[src/rtl/gc_sram_ctrl_pkg.sv]
// ---------------------------------------------------------------------------
// gc_sram_ctrl_pkg
// Shared types and constants for the 1RW SRAM sequencer / arbiter.
//   state_e    : controller state (array initialisation, normal traffic)
//   REQ_READ   : value of reqN_we that requests a read
//   REQ_WRITE  : value of reqN_we that requests a write
//   DEF_ADDR_W : default address width (128 words)
//   DEF_DATA_W : default word width
// ---------------------------------------------------------------------------
package gc_sram_ctrl_pkg;

    localparam int DEF_ADDR_W = 7;
    localparam int DEF_DATA_W = 4;

    localparam logic REQ_READ  = 1'b0;
    localparam logic REQ_WRITE = 1'b1;

    typedef enum logic {
        ST_INIT = 1'b0,
        ST_RUN  = 1'b1
    } state_e;

endpackage

[src/rtl/gc_rr_arb2.sv]
// ---------------------------------------------------------------------------
// gc_rr_arb2
// Two-way round-robin arbiter, purely combinational. The pointer register is
// owned by the parent, which loads next_ptr every cycle.
//   eligible [1:0] in  : requester i may be granted this cycle
//   rr_ptr         in  : preferred requester when both are eligible
//   grant    [1:0] out : one-hot grant (all zero when nobody is eligible)
//   next_ptr       out : pointer value for the next cycle
// ---------------------------------------------------------------------------
module gc_rr_arb2 (
    input  logic [1:0] eligible,
    input  logic       rr_ptr,
    output logic [1:0] grant,
    output logic       next_ptr
);

    // Grant selection; after a grant to i the pointer moves to the other side.
    always_comb begin
        grant    = 2'b00;
        next_ptr = rr_ptr;
        case (eligible)
            2'b01: begin
                grant    = 2'b01;
                next_ptr = 1'b1;
            end
            2'b10: begin
                grant    = 2'b10;
                next_ptr = 1'b0;
            end
            2'b11: begin
                if (rr_ptr == 1'b0) begin
                    grant    = 2'b01;
                    next_ptr = 1'b1;
                end else begin
                    grant    = 2'b10;
                    next_ptr = 1'b0;
                end
            end
            default: begin
                grant    = 2'b00;
                next_ptr = rr_ptr;
            end
        endcase
    end

endmodule

[src/rtl/gc_sram1rw_arbiter.sv]
// ---------------------------------------------------------------------------
// gc_sram1rw_arbiter
// Shares one single-port 1RW SRAM macro between two valid/ready requesters and
// returns read data on one shared response channel. After reset the array is
// optionally filled with INIT_VALUE before any request is accepted.
//   clock, reset               : block clock, synchronous active-high reset
//   reqN_valid/we/addr/wdata   : request channel N (we=1 write, we=0 read)
//   reqN_ready                 : request N granted this cycle
//   rsp_valid/ready/id/data    : read response (data passes straight from sram_o)
//   init_done                  : array initialised, traffic allowed
//   sram_csb/web/oeb/a/i       : macro controls (active-low) and address/data
//   sram_o                     : macro read data register
// ---------------------------------------------------------------------------
module gc_sram1rw_arbiter
    import gc_sram_ctrl_pkg::*;
#(
    parameter int                 ADDR_W     = DEF_ADDR_W,
    parameter int                 DATA_W     = DEF_DATA_W,
    parameter bit                 INIT_EN    = 1'b1,
    parameter logic [DATA_W-1:0]  INIT_VALUE = '0
) (
    input  logic              clock,
    input  logic              reset,
    input  logic              req0_valid,
    output logic              req0_ready,
    input  logic              req0_we,
    input  logic [ADDR_W-1:0] req0_addr,
    input  logic [DATA_W-1:0] req0_wdata,
    input  logic              req1_valid,
    output logic              req1_ready,
    input  logic              req1_we,
    input  logic [ADDR_W-1:0] req1_addr,
    input  logic [DATA_W-1:0] req1_wdata,
    output logic              rsp_valid,
    input  logic              rsp_ready,
    output logic              rsp_id,
    output logic [DATA_W-1:0] rsp_data,
    output logic              init_done,
    output logic              sram_csb,
    output logic              sram_web,
    output logic              sram_oeb,
    output logic [ADDR_W-1:0] sram_a,
    output logic [DATA_W-1:0] sram_i,
    input  logic [DATA_W-1:0] sram_o
);

    localparam logic [ADDR_W-1:0] LAST_ADDR = {ADDR_W{1'b1}};
    localparam logic [ADDR_W-1:0] ONE_ADDR  = {{(ADDR_W-1){1'b0}}, 1'b1};

    state_e            r_state;
    logic [ADDR_W-1:0] r_init_cnt;
    logic              r_init_done;
    logic              r_rsp_valid;
    logic              r_rsp_id;
    logic              r_rr_ptr;

    logic              w_run;
    logic              w_rsp_block;
    logic [1:0]        w_eligible;
    logic [1:0]        w_grant;
    logic              w_next_ptr;
    logic              w_any_gnt;
    logic              w_gnt_we;
    logic [ADDR_W-1:0] w_gnt_addr;
    logic [DATA_W-1:0] w_gnt_wdata;
    logic              w_rd_gnt;

    // Traffic is only granted in RUN and never in a reset cycle.
    assign w_run       = (r_state == ST_RUN) & ~reset;
    // A held response freezes the macro output register, so only reads stall.
    assign w_rsp_block = r_rsp_valid & ~rsp_ready;
    assign w_eligible[0] = w_run & req0_valid & ((req0_we == REQ_WRITE) | ~w_rsp_block);
    assign w_eligible[1] = w_run & req1_valid & ((req1_we == REQ_WRITE) | ~w_rsp_block);

    gc_rr_arb2 u_arb (
        .eligible (w_eligible),
        .rr_ptr   (r_rr_ptr),
        .grant    (w_grant),
        .next_ptr (w_next_ptr)
    );

    assign w_any_gnt   = |w_grant;
    assign w_gnt_we    = w_grant[1] ? req1_we    : req0_we;
    assign w_gnt_addr  = w_grant[1] ? req1_addr  : req0_addr;
    assign w_gnt_wdata = w_grant[1] ? req1_wdata : req0_wdata;
    assign w_rd_gnt    = w_any_gnt & (w_gnt_we == REQ_READ);

    assign req0_ready = w_grant[0];
    assign req1_ready = w_grant[1];
    assign rsp_valid  = r_rsp_valid;
    assign rsp_id     = r_rsp_id;
    assign rsp_data   = sram_o;
    assign init_done  = r_init_done;
    assign sram_oeb   = ~r_rsp_valid;

    // Macro drive: init writes, a granted access, or idle (deselected).
    always_comb begin
        sram_csb = 1'b1;
        sram_web = 1'b1;
        sram_a   = '0;
        sram_i   = '0;
        if (reset) begin
            sram_csb = 1'b1;
            sram_web = 1'b1;
        end else if (r_state == ST_INIT) begin
            sram_csb = 1'b0;
            sram_web = 1'b0;
            sram_a   = r_init_cnt;
            sram_i   = INIT_VALUE;
        end else if (w_any_gnt) begin
            sram_csb = 1'b0;
            sram_web = ~w_gnt_we;
            sram_a   = w_gnt_addr;
            sram_i   = w_gnt_wdata;
        end else begin
            sram_csb = 1'b1;
            sram_web = 1'b1;
        end
    end

    // Controller state, init counter, round-robin pointer and response state.
    always_ff @(posedge clock) begin
        if (reset) begin
            r_state     <= INIT_EN ? ST_INIT : ST_RUN;
            r_init_cnt  <= '0;
            r_init_done <= ~INIT_EN;
            r_rsp_valid <= 1'b0;
            r_rsp_id    <= 1'b0;
            r_rr_ptr    <= 1'b0;
        end else begin
            case (r_state)
                ST_INIT: begin
                    // The last write issues this cycle; the counter stops here.
                    if (r_init_cnt == LAST_ADDR) begin
                        r_state     <= ST_RUN;
                        r_init_done <= 1'b1;
                    end else begin
                        r_init_cnt <= r_init_cnt + ONE_ADDR;
                    end
                end
                ST_RUN: begin
                    r_rr_ptr <= w_next_ptr;
                    // A new read wins over the clear of a completing response.
                    if (w_rd_gnt) begin
                        r_rsp_valid <= 1'b1;
                        r_rsp_id    <= w_grant[1];
                    end else if (rsp_ready) begin
                        r_rsp_valid <= 1'b0;
                    end else begin
                        r_rsp_valid <= r_rsp_valid;
                    end
                end
                default: begin
                    r_state     <= ST_INIT;
                    r_init_cnt  <= '0;
                    r_init_done <= 1'b0;
                    r_rsp_valid <= 1'b0;
                end
            endcase
        end
    end

endmodule

[config.mk]
export PLATFORM = ihp-sg13g2
export DESIGN_NAME = gc_sram1rw_arbiter
export DESIGN_NICKNAME = d
export VERILOG_FILES = /design/src/rtl/gc_sram_ctrl_pkg.sv /design/src/rtl/gc_rr_arb2.sv /design/src/rtl/gc_sram1rw_arbiter.sv
export SDC_FILE = /design/constraint.sdc
export NUM_CORES = 1
export LEC_CHECK = 0
export BUFFER_PORTS_ARGS = -buffer_cell sg13g2_buf_2
export CAP_MARGIN = 15
export CORE_AREA = 18 18 81 84
export DETAILED_ROUTE_END_ITERATION = 8
export DIE_AREA = 0 0 99 102
export HOLD_SLACK_MARGIN = 0.06
export PLACE_DENSITY = 0.74
export SLEW_MARGIN = 5
export SYNTH_ARGS = -nofsm -noshare
export SYNTH_HDL_FRONTEND = slang
export SYNTH_HIERARCHICAL = 1
export SYNTH_SLANG_ARGS = --single-unit
[constraint.sdc]
create_clock -name clock -period 1.36 [get_ports clock]
set_input_delay 0.136 -clock clock [delete_from_list [all_inputs] [get_ports clock]]
set_output_delay 0.136 -clock clock [all_outputs]
set_load 0.02 [all_outputs]
== Word-level counts from Yosys, hierarchy flattened ==
Cells that the tools add are included.

* Logic and storage cells: 58
* Register bits: 12
* Input bits: 33
* Output and inout bits: 23

* Equal/unequal tests: 4
* Multiplexer cells: 23
* Add/subtract/negate cells: 1
* Reductions and logical operators: 8
* Bitwise gates (word level): 16

{| class="wikitable"
|+ Operators by type and width
! cell !! number
|-
| 7-bit two-way mux || 4
|-
| 4-bit two-way mux || 4
|-
| 1-bit two-way mux || 12
|-
| 2-bit AND reduction || 5
|-
| 7-bit by 1-bit adder with 7-bit output, second input constant || 1
|-
| 1-bit bitwise AND || 7
|-
| 7-bit equality test, second input constant || 1
|-
| 1-bit NOT || 7
|-
| 2-bit case mux with 3 select lines || 1
|-
| 2-bit equality test, second input constant || 2
|-
| 1-bit case mux with 3 select lines || 1
|-
| 3-bit nonzero test || 1
|-
| 2-bit by 1-bit equality test with 1-bit output, second input constant || 1
|-
| 2-bit two-way mux || 1
|-
| 1-bit OR || 2
|-
| 2-bit nonzero test || 1
|-
| 2-bit OR reduction || 1
|}

== Longest topological paths before layout ==
Gate-level depths: netlist (run 1).

* Depth in word-level cells: 12
* Mapped depth: 10
* Mapped depth without buffers: 8

== Cells and area by module ==
The synthesis (run 1) kept the hierarchy.

{| class="wikitable"
|+ Modules (own cells, without submodules)
! module !! cells an instance !! area an instance (µm²) !! instances !! seq. area each (µm²)
|-
| gc_sram1rw_arbiter || 128 || 1,656.5 || 1 || 587.9
|-
| gc_rr_arb2 || 6 || 47.2 || 1 || 0.0
|}

== Worst setup path after synthesis (run 1) ==
No wires, ideal clock.

* Kind: register to output
* Start: reg r_rsp_valid (netlist: rsp_valid)
* End: out sram_a[5]
* Data arrival time: 1,222 ps
* Cell stages (with the launch flop): 10
* Required time: 1,224 ps
* Path slack: 2 ps
* Path buffers: 2
* Path through: dfrbpq_1 > nand2b_1 > nor2_1 > nor3_1 > nand2b_1 > and2_1 > buf_8 > buf_4 > nand3b_1 > a221oi_1

* Longest elaborated chain between the ends: 10
* Elaborated cells between the ends (all ways): 15
* Classes of those cells: eq/ne: 3; mux: 5; bitwise: 6; reduce/logical: 1

{| class="wikitable"
|+ Ends and longest elaborated chain
! element !! line !! RTL
|-
| start: declaration || gc_sram1rw_arbiter.sv:53 || <nowiki>logic r_rsp_valid;</nowiki>
|-
| start signal: assignment || gc_sram1rw_arbiter.sv:150 || <nowiki>r_rsp_valid <= r_rsp_valid;</nowiki>
|-
| 1-bit bitwise AND (*) || gc_sram1rw_arbiter.sv:71 || <nowiki>assign w_rsp_block = r_rsp_valid & ~rsp_ready;</nowiki>
|-
| 1-bit NOT (*) || gc_sram1rw_arbiter.sv:72 || <nowiki>assign w_eligible[0] = w_run & req0_valid & ((req0_we == REQ_WRITE) | ~w_rsp_block);</nowiki>
|-
| 1-bit OR (*) || gc_sram1rw_arbiter.sv:72 ||
|-
| 1-bit bitwise AND (*) || gc_sram1rw_arbiter.sv:72 ||
|-
| via w_eligible[0] || gc_sram1rw_arbiter.sv:59 || <nowiki>logic [1:0] w_eligible;</nowiki>
|-
| 2-bit equality test / 2-bit by 1-bit equality test with 1-bit output (equally long branches) || gc_rr_arb2.sv:21 || <nowiki>case (eligible)</nowiki>
|-
| 2-bit case mux with 3 select lines (*) || gc_rr_arb2.sv:21 ||
|-
| via req1_ready || gc_sram1rw_arbiter.sv:30 || <nowiki>output logic req1_ready,</nowiki>
|-
| 7-bit two-way mux / 2-bit OR reduction (equally long branches) || gc_sram1rw_arbiter.sv:84, gc_sram1rw_arbiter.sv:82 ||
|-
| 7-bit two-way mux (*) || gc_sram1rw_arbiter.sv:110 || <nowiki>end else if (w_any_gnt) begin</nowiki>
|-
| 7-bit two-way mux (*) || gc_sram1rw_arbiter.sv:105 || <nowiki>end else if (r_state == ST_INIT) begin</nowiki>
|-
| 7-bit two-way mux (*) || gc_sram1rw_arbiter.sv:102 || <nowiki>if (reset) begin</nowiki>
|-
| end: declaration || gc_sram1rw_arbiter.sv:42 || <nowiki>output logic [ADDR_W-1:0] sram_a,</nowiki>
|}

The timed path passes the listed nets; every way through them passes the cells marked *.

== Final worst setup path (run 1) ==
* Start: reg r_state
* End: out sram_a[6]

* Longest elaborated chain between the ends: 9
* Elaborated cells between the ends (all ways): 14
* Classes of those cells: eq/ne: 3; mux: 5; bitwise: 5; reduce/logical: 1

{| class="wikitable"
|+ Ends and longest elaborated chain
! element !! line !! RTL
|-
| start: declaration || gc_sram1rw_arbiter.sv:50 || <nowiki>state_e r_state;</nowiki>
|-
| start signal: assignment || gc_sram1rw_arbiter.sv:124 || <nowiki>r_state <= INIT_EN ? ST_INIT : ST_RUN;</nowiki>
|-
| 1-bit bitwise AND (*) || gc_sram1rw_arbiter.sv:69 || <nowiki>assign w_run = (r_state == ST_RUN) & ~reset;</nowiki>
|-
| 1-bit bitwise AND (*) (2 in series) || gc_sram1rw_arbiter.sv:73 || <nowiki>assign w_eligible[1] = w_run & req1_valid & ((req1_we == REQ_WRITE) | ~w_rsp_block);</nowiki>
|-
| via w_eligible[1] || gc_sram1rw_arbiter.sv:59 ||
|-
| 2-bit equality test / 2-bit by 1-bit equality test with 1-bit output (equally long branches) || gc_rr_arb2.sv:21 ||
|-
| 2-bit case mux with 3 select lines (*) || gc_rr_arb2.sv:21 ||
|-
| 7-bit two-way mux / 2-bit OR reduction (equally long branches) || gc_sram1rw_arbiter.sv:84, gc_sram1rw_arbiter.sv:82 ||
|-
| 7-bit two-way mux (*) || gc_sram1rw_arbiter.sv:110 ||
|-
| 7-bit two-way mux (*) || gc_sram1rw_arbiter.sv:105 ||
|-
| 7-bit two-way mux (*) || gc_sram1rw_arbiter.sv:102 ||
|}

Marked as above.

==> impl_metrics.yaml, run 1 <==
outcome:
  status: "finished with violations"
  violations: "setup timing"
synth:
  yosys.area_share.xor_xnor: 0
  synth_seq_area_share: 0.345
  yosys.area_share.simple: 0.333
  muxShareOfSynthArea: 0
  ys_seq_elements: 12
  ys_warn_count: 4
  netlist_area_um2: 1700
  synth_compound_area_frac: 0.217
  postSynthAreaPerCell_um2: 12.7
  syn_inst: 134
  synth_cell_types: 24
  synth_comb_area_leader: "simple AND/OR/NAND/NOR gates"
worst_setup_path:
  path_class: "reg2out"
  critical-path-max-stage-delay_ns: 0.20
  setup.worst_path.end_class: "output pin"
  rr_endpoint: "rsp_valid"
  r2r_cells: 8
  crit_family: "simple AND/OR/NAND/NOR gates"
  r2r-start: "rsp_valid"
  start_kind: "register"
  cp.required_ns: 1.22
  path_max_fanout: 6
  rrSetupSlack_ns: 0.21
  critPathSlowestCell: "dfrbpq_2"
  crit_arrival_ns: 1.30
  critPathBufInv: 3
  critPathLaunch: "r_state"
  crit_chain: "nand2b_1 > buf_1 > nor3_2 > and2_2 > nor2_2 > or2_1 > buf_8 > o21ai_1 > buf_2"
floorplan:
  floorplan.initialDensity: 0.425
  core_um2: 4010
  die_w_um: 99
  die_area_um2: 10100
  io_pins: 56
  rows: 17
  n_tap_cell: 0
  die_h_um: 102
sta:
  clock-skew-final_ns: 0.00370
  layout_setup_ws_ns: -0.0746
  worst_pin_slew_ns: 0.218
  maxSlewHeadroom: 0.913
  setup_viol: 12
  hold_viol: 0
  slew_violations: 0
  rsz0062_at_grt: "true"
  timing.hold.ws_ns: 0.208
  period_needed_ns: 1.43
  post-route-period-util: 1.05
  drv_fanout: 0
  max_freq_ghz: 0.697
clocking:
  htree_levels: 1
  clockRootBuffer: "buf_2"
  clk_latency_ns: 0.16
  cts_sinks: 12
  hold_buffers: 0
  clockBufferDepth: 2
  cts_buffers: 3
  cts_tree: "done"
  clk_pin_slew_ns: 0.07
place:
  port_buffers: 47
  dp_hpwl_um: 3570
  place_inst: 193
  place_congestion: 0.451
global_route:
  first_global_vias: 1070
  antenna_found_initial: 0
  overflow: 0
  grt_pass1_wl_um: 6780
  grt_start_max_net_pins: 9
  grt_usage: 0.0594
finish:
  diodes: 0
  areaGrowthSynthToFinish_pct: 43.0
  fillers: 228
  multi_input_area_um2: 983
  drive_gt1_frac: 0.327
  seq_area_um2: 590
  instances_no_fill: 205
  nNetsFinal: 240
detailed_routing:
  wire_per_inst_um: 21.3
  firstDrtPassIters: 4
  drt_wl_total_um: 4360
  route.detailed.drc: 0
  drtIter0Drc: 69
  ant_nets: 0
  via_per_inst: 5.27
  vias: 1081
min_path:
  hold_path_class: "in2reg"
  hold_path_end: "rsp_valid"
  hold_depth: 3
  hold_path_startpoint: "rsp_ready"
run:
  drv_cap: 0
power:
  peakVddDrop_uv: 3800
  p_per_area_nw_per_um2: 276
  p_leak_nw: 113
  power_w: 0.000673
timing repair:
| item | CTS | global route |
|---|---|---|
| endpoints found under the setup margin | 12 | 13 |
| hold endpoints to repair | 0 | 0 |
| pin swaps | 12 | 4 |
| gates resized for setup | 17 | 3 |
| setup buffers | 7 | 2 |
worst max path at each step:
stage                     end  depth (start not counted)
finish              sram_a[6]                          9
global placement    sram_a[5]                          9
global route        sram_a[5]                          8
floorplan           sram_a[5]                          9
detailed placement  sram_a[5]                          9
CTS                 sram_a[6]                          9
logic make-up (layout without fill, tap and decap cells):
kind of cell | after synthesis | count (layout)
other | 1 | 12
buffers and inverters | 21 | 81
AOI/OAI and AO/OA | 38 | 38
and+or+nand+nor | 62 | 62
DFF | 12 | 12
flip-flops by register name, summed over array words and instances (netlist names):
signal      flops
r_rr_ptr        1
r_init_cnt      7
rsp_id          1
rsp_valid       1
r_state         1
init_done       1
through the flow:
stage          setup slack, ns  utilization  cell area, µm²  setup TNS [ns]
6_report               -0.0746        0.608            2440          -0.801
5_1_grt                 -0.207        0.608            2440           -2.27
4_1_cts                -0.0769        0.601            2410          -0.774
3_5_place_dp           -0.0402        0.549            2200         -0.0402
3_3_place_gp            0.0665        0.549            2200               0
2_1_floorplan          0.00216            -            1780               0
tightest hold or removal path, cell delays in order:
cell     delay, ns
buf_2         0.06
a21o_1        0.10
a21oi_1       0.05
synthesized netlist by cell type, drive strengths merged:
master,instances,share of area
a21o,5,0.037
a221oi,1,0.0085
tiehi,1,0.0043
nand2b,5,0.027
nand3b,2,0.015
dfrbpq,12,0.35
or2,1,0.0053
or4,1,0.0085
nor2b,14,0.075
nor3,7,0.037
and2,3,0.016
nand3,1,0.0053
o21ai,10,0.053
nand2,10,0.043
nor4,3,0.019
buf,10,0.065
and4,3,0.026
a21oi,21,0.11
a22oi,1,0.0064
and3,2,0.015
inv,11,0.035
nor2,10,0.043
cell type report:
type,count,area share
clock buffer,3,0.0112
inverter,11,0.0246
multi-input combinational,100,0.404
sequential,12,0.242
tie,12,0.0357
timing repair buffer,67,0.283
layer usage:
| layer | up-vias | wire length, µm | share of wire | track usage |
|---|---|---|---|---|
| Metal3 | 18 | 1880 | 0.43 | 0.0866 |
| Metal5 | - | 0 | 0 | 0 |
| Metal2 | 470 | 2390 | 0.55 | 0.158 |
| Metal1 | 593 | - | - | - |
| Metal4 | 0 | 93 | 0.021 | 0 |
report_power, final:
group	switching [W]	total, W	internal [W]
clock	0.0000664	0.000111	0.0000441
combinational	0.0000365	0.0000752	0.0000387
sequential	0.00000664	0.000487	0.000480
total	0.000109	0.000673	0.000563
cell usage in the layout (no fill, tap or decap):
master | synthesis | final
nand2_1 | 10 | 10
nand2b_1 | 5 | 5
buf_1 | 6 | 14
nand3b_1 | 2 | 2
buf_8 | 1 | 7
dfrbpq_2 | 0 | 1
nand3_1 | 1 | 1
a21oi_1 | 21 | 19
nor2b_1 | 14 | 13
buf_4 | 3 | 1
nor3_1 | 7 | 5
and2_2 | 0 | 1
buf_2 | 0 | 48
tiehi | 1 | 12
a21oi_2 | 0 | 2
and3_1 | 2 | 2
nor4_1 | 3 | 3
dfrbpq_1 | 12 | 11
inv_1 | 11 | 11
and4_1 | 3 | 3
and2_1 | 3 | 2
a221oi_1 | 1 | 1
o21ai_1 | 10 | 10
nor2_2 | 0 | 4
or2_1 | 1 | 1
a21o_1 | 5 | 5
nor2_1 | 10 | 6
a22oi_1 | 1 | 1
nor2b_2 | 0 | 1
or4_1 | 1 | 1
nor3_2 | 0 | 2
No activity file was read; power rests on OpenSTA's default activity.
==> inputs of run 2 (changes only) <==
--- a/config.mk
+++ b/config.mk
@@ -11,7 +11,7 @@
 export DETAILED_ROUTE_END_ITERATION = 8
 export DIE_AREA = 0 0 99 102
 export HOLD_SLACK_MARGIN = 0.06
-export PLACE_DENSITY = 0.74
+export PLACE_DENSITY_LB_ADDON = 0.25
 export SLEW_MARGIN = 5
 export SYNTH_ARGS = -nofsm -noshare
 export SYNTH_HDL_FRONTEND = slang
==> run 2 against run 1 <==
Net effect: the flow still finishes with violations (setup timing); combinational power rose by 6.5%; clock skew shrank 0.0016 ns; clock power barely moved; cell area rose by 7.4%; utilization up 4.5 points; die area stayed put; critical path depth is 2 higher; sequential cell count did not move; critical path type unchanged; largest power group unchanged.
==> impl_metrics.yaml, run 2 (synthesis gave the netlist of run 1 again) <==
outcome:
  status: "finished with violations"
  violations: "setup timing"
detailed_routing:
  firstDrtPassIters: 4
  drtIter0Drc: 77
  wl_metal2_um: 2600
  drt_wl_total_um: 5200
  via_per_inst: 5.63
  route.metal4.wl_um: 397
  route.metal3.wl_um: 2200
  vias: 1250
  wire_per_inst_um: 23.4
  route.detailed.drc: 0
  ant_nets: 0
  highest_layer: "Metal4"
power:
  p_per_area_nw_per_um2: 259
  peakVddDrop_uv: 8060
  p_leak_nw: 104
sta:
  worst_pin_slew_ns: 0.228
  clock-skew-final_ns: 0.00209
  drv_fanout: 0
  post-route-period-util: 1.09
  rsz0062_at_grt: "true"
  slew_violations: 0
  max_freq_ghz: 0.674
  layout_setup_ws_ns: -0.125
  period_needed_ns: 1.48
  maxSlewHeadroom: 0.909
  setup_viol: 13
  hold_viol: 0
clocking:
  cts_tree: "done"
  htree_levels: 1
  hold_buffers: 0
  clk_pin_slew_ns: 0.06
  cts_buffers: 3
  clockBufferDepth: 2
  cts_sinks: 12
  clk_latency_ns: 0.16
  clockRootBuffer: "buf_2"
global_route:
  first_global_vias: 1163
  overflow: 0
  grt_usage: 0.0697
  grt_start_max_net_pins: 9
  antenna_found_initial: 0
  grt_pass1_wl_um: 7860
worst_setup_path:
  path_class: "reg2out"
  critPathLaunch: "rsp_valid"
  crit_chain: "nand2b_1 > nor2_2 > nor3_2 > buf_1 > inv_2 > a21oi_2 > nor2_2 > or2_2 > buf_8 > nor2_2 > buf_8"
  critPathSlowestCell: "dfrbpq_2"
  r2r-start: "rsp_valid"
  crit_arrival_ns: 1.35
  start_kind: "register"
  critical-path-max-stage-delay_ns: 0.20
  crit_family: "simple AND/OR/NAND/NOR gates"
  crit_top_cell: "nor2_2"
  critPathBufInv: 4
  cp.required_ns: 1.22
  setup.worst_path.end_class: "output pin"
  path_max_fanout: 8
floorplan:
  floorplan.initialDensity: 0.425
  die_w_um: 99
  rows: 17
  core_um2: 4010
  die_area_um2: 10100
  io_pins: 56
  n_tap_cell: 0
  die_h_um: 102
place:
  dp_hpwl_um: 3720
  dp_slack_ns: -0.0233
  place_congestion: 0.454
  port_buffers: 47
  place_inst: 196
finish:
  fillers: 214
  diodes: 0
  largest_reg_flops: 7
  drive_gt1_frac: 0.369
  final_cell_mix: "buf_2 (51), buf_1 (28), a21oi_1 (18)"
  top_register: "r_init_cnt"
  instances_no_fill: 222
  areaGrowthSynthToFinish_pct: 53.6
  nNetsFinal: 257
  final_common_cell: "buf_2"
min_path:
  hold_path_startpoint: "rsp_ready"
  hold_path_class: "in2reg"
run:
  drv_cap: 0
[run 2: power breakdown]
part           total [W]  internal, W  switching [W]
sequential      0.000487     0.000480     0.00000650
clock           0.000111    0.0000441      0.0000671
combinational  0.0000801    0.0000412      0.0000388
[run 2: final cells by class]
class | count | area [µm²] | share of cell area
Clock buffer | 3 | 27.2 | 0.0104
Inverter | 11 | 61.7 | 0.0236
Multi-Input combinational cell | 100 | 1020 | 0.390
Sequential cell | 12 | 591 | 0.226
Tie cell | 12 | 87.1 | 0.0333
Timing Repair Buffer | 84 | 827 | 0.316
[run 2: worst paths after layout]
check	endpoint	cells past startpoint	slack (ns)
setup / recovery	sram_i[0]	11	-0.12
hold reg to reg	init_done	1	0.32
hold / removal	rsp_valid	3	0.21
setup reg to reg	r_rr_ptr	15	-0.01
[run 2: per-layer routing]
layer / up-vias / global-route usage
Metal4: 0 / 0.00141
Metal5: - / 0
Metal2: 548 / 0.187
Metal1: 625 / -
Metal3: 77 / 0.0996
[run 2: what timing repair did]
action                     CTS  global route
setup endpoints to repair   12            15
gates resized for setup     19            21
pin swaps                   13            11
setup buffers               21             5
[run 2: metrics by stage]
step	total power (W)	TNS, ns	area (µm²)	utilization	hold WS (ns)
after global routing	0.000701	-2.64	2620	0.652	0.214
final	0.000678	-1.06	2620	0.652	0.210
after detailed placement	0.000568	-0.0233	2200	0.550	0.274
after floorplan	0.000533	0	1780	-	0.268
after CTS	0.000677	-0.679	2520	0.628	0.208
after global placement	0.000566	0	2200	0.550	0.274
[run 2: worst register-to-register path, stage delays in order (launching register included)]
cell	delay [ns]
dfrbpq_2	0.20
nand2b_1	0.07
nor2_2	0.05
nor3_2	0.11
nand2b_1	0.10
buf_1	0.08
buf_1	0.06
buf_1	0.06
buf_1	0.06
buf_1	0.06
buf_1	0.06
buf_2	0.07
buf_1	0.07
o21ai_1	0.04
nand2_1	0.08
a21oi_2	0.08
==> inputs of run 3 (changes only) <==
--- a/config.mk
+++ b/config.mk
@@ -7,12 +7,12 @@
 export LEC_CHECK = 0
 export BUFFER_PORTS_ARGS = -buffer_cell sg13g2_buf_2
 export CAP_MARGIN = 15
-export CORE_AREA = 18 18 81 84
+export CELL_PAD_IN_SITES_DETAIL_PLACEMENT = 1
+export CELL_PAD_IN_SITES_GLOBAL_PLACEMENT = 1
+export CORE_UTILIZATION = 33
 export DETAILED_ROUTE_END_ITERATION = 8
-export DIE_AREA = 0 0 99 102
 export HOLD_SLACK_MARGIN = 0.06
 export PLACE_DENSITY_LB_ADDON = 0.25
-export SLEW_MARGIN = 5
 export SYNTH_ARGS = -nofsm -noshare
 export SYNTH_HDL_FRONTEND = slang
 export SYNTH_HIERARCHICAL = 1
==> run 3 against run 2 <==
Net effect: the run still ends with setup timing unresolved; largest cell class unchanged; utilization decreased by 9.8 points; clock-buffer cell count unchanged; clock power increased by 38%; die area increased by 13%; cell count decreased by 2.3%; worst hold slack about the same.
==> impl_metrics.yaml, run 3 (synthesis gave the netlist of run 1 again) <==
finish:
  final_cell_mix: "buf_2 (44), buf_1 (24), a21oi_1 (14)"
  diodes: 0
  instances_no_fill: 217
  nNetsFinal: 252
  drive_gt1_frac: 0.392
  areaGrowthSynthToFinish_pct: 58.4
  largest_reg_flops: 7
  fillers: 380
  final_common_cell: "buf_2"
  top_register: "r_init_cnt"
clocking:
  cts_tree: "done"
  cts_buffers: 3
  clk_pin_slew_ns: 0.04
  htree_levels: 1
  clockBufferDepth: 2
  clk_latency_ns: 0.17
  cts_sinks: 12
  hold_buffers: 0
  clockRootBuffer: "buf_4"
global_route:
  grt_pass1_wl_um: 7530
  first_global_vias: 1193
  overflow: 0
  grt_usage: 0.0594
  antenna_found_initial: 0
  grt_start_max_net_pins: 9
floorplan:
  die_h_um: 107
  rows: 18
  die_w_um: 107
  die_area_um2: 11400
  core_um2: 4870
  io_pins: 56
  floorplan.initialDensity: 0.350
  n_tap_cell: 0
worst_setup_path:
  setup.worst_path.end_class: "output pin"
  critical-path-max-stage-delay_ns: 0.20
  critPathSlowestCell: "dfrbpq_2"
  path_class: "reg2out"
  crit_chain: "nand2b_1 > nor2_2 > nor3_2 > nand2b_1 > and2_2 > buf_1 > nor2_2 > or2_2 > buf_8 > nor2_2 > buf_8"
  crit_family: "simple AND/OR/NAND/NOR gates"
  crit_top_cell: "nor2_2"
  start_kind: "register"
  path_max_fanout: 7
  rrSetupSlack_ns: 0.18
  crit_arrival_ns: 1.43
  cp.required_ns: 1.22
  critPathBufInv: 3
sta:
  worst_pin_slew_ns: 0.212
  rsz0062_at_grt: "true"
  drv_fanout: 0
  slew_violations: 0
  period_needed_ns: 1.56
  layout_setup_ws_ns: -0.204
  max_freq_ghz: 0.639
  post-route-period-util: 1.15
  hold_viol: 0
  setup_viol: 13
  clock-skew-final_ns: 0.00123
  maxSlewHeadroom: 0.915
detailed_routing:
  firstDrtPassIters: 4
  drt_wl_total_um: 5390
  wire_per_inst_um: 24.9
  ant_nets: 0
  vias: 1140
  drtIter0Drc: 53
  route.detailed.drc: 0
  via_per_inst: 5.25
run:
  drv_cap: 0
place:
  place_congestion: 0.461
  dp_hpwl_um: 3830
  dp_slack_ns: -0.0374
  port_buffers: 47
  place_inst: 193
power:
  p_leak_nw: 128
  clockPowerShare: 0.210
  p_per_area_nw_per_um2: 270
  p_seq_frac: 0.673
  p_comb_frac: 0.117
  switching_share: 0.162
  peakVddDrop_uv: 2310
  power.switching_w: 0.000118
  intPower_w: 0.000609
min_path:
  hold_path_class: "in2reg"
outcome:
  status: "finished with violations"
  violations: "setup timing"
## run 3: per-stage QoR
step	instance area [µm²]	util	power (W)	TNS (ns)	hold WS (ns)
3_3_place_gp	2200	0.452	0.000567	0	0.272
3_5_place_dp	2200	0.452	0.000568	-0.275	0.272
4_1_cts	2400	0.493	0.000721	-1.20	0.203
2_1_floorplan	1780	-	0.000533	0	0.268
5_1_grt	2700	0.554	0.000760	-3.41	0.210
6_report	2700	0.554	0.000727	-2.23	0.210
## run 3: repair_timing
item / CTS / global route
setup endpoints to repair: 12 / 13
gates resized for setup: 16 / 28
pin swaps: 4 / 15
setup buffers: 9 / 13
## run 3: metal layers
metal | share of wire | wire, µm | global-route usage
Metal4 | 0.0070 | 38 | 0
Metal3 | 0.43 | 2340 | 0.0883
Metal2 | 0.56 | 3010 | 0.158
Metal5 | 0 | 0 | 0
## run 3: area by class of cell
cell class / instances / area [µm²] / share of cell area
inverter: 11 / 59.9 / 0.0222
multi-input combinational: 100 / 1050 / 0.389
tie: 12 / 87.1 / 0.0323
clock buffer: 3 / 43.5 / 0.0161
timing repair buffer: 79 / 867 / 0.321
sequential: 12 / 590 / 0.219
## run 3: worst paths after layout
check	startpoint	endpoint	cells past startpoint
max	rsp_valid	sram_i[2]	11
max reg2reg	rsp_valid	rsp_valid	10
min	rsp_ready	rsp_valid	3
min reg2reg	init_done	init_done	1
## run 3: power groups by stage
stage                      logic, W  clock network (W)  registers (W)
after detailed placement  0.0000723                  0       0.000496
after global routing      0.0000936           0.000176       0.000490
after global placement    0.0000709                  0       0.000496
final                     0.0000848           0.000153       0.000490
after floorplan           0.0000391                  0       0.000494
after CTS                 0.0000735           0.000158       0.000490
## run 3: worst register-to-register path: stages (launching register included)
cell and delay (ns):
dfrbpq_2 0.20, nand2b_1 0.10, buf_1 0.10, nor2_2 0.05, nor3_2 0.04, buf_1 0.09, a21oi_2 0.08, buf_2 0.10
nor2b_2 0.11, a22oi_1 0.10, a21oi_1 0.08
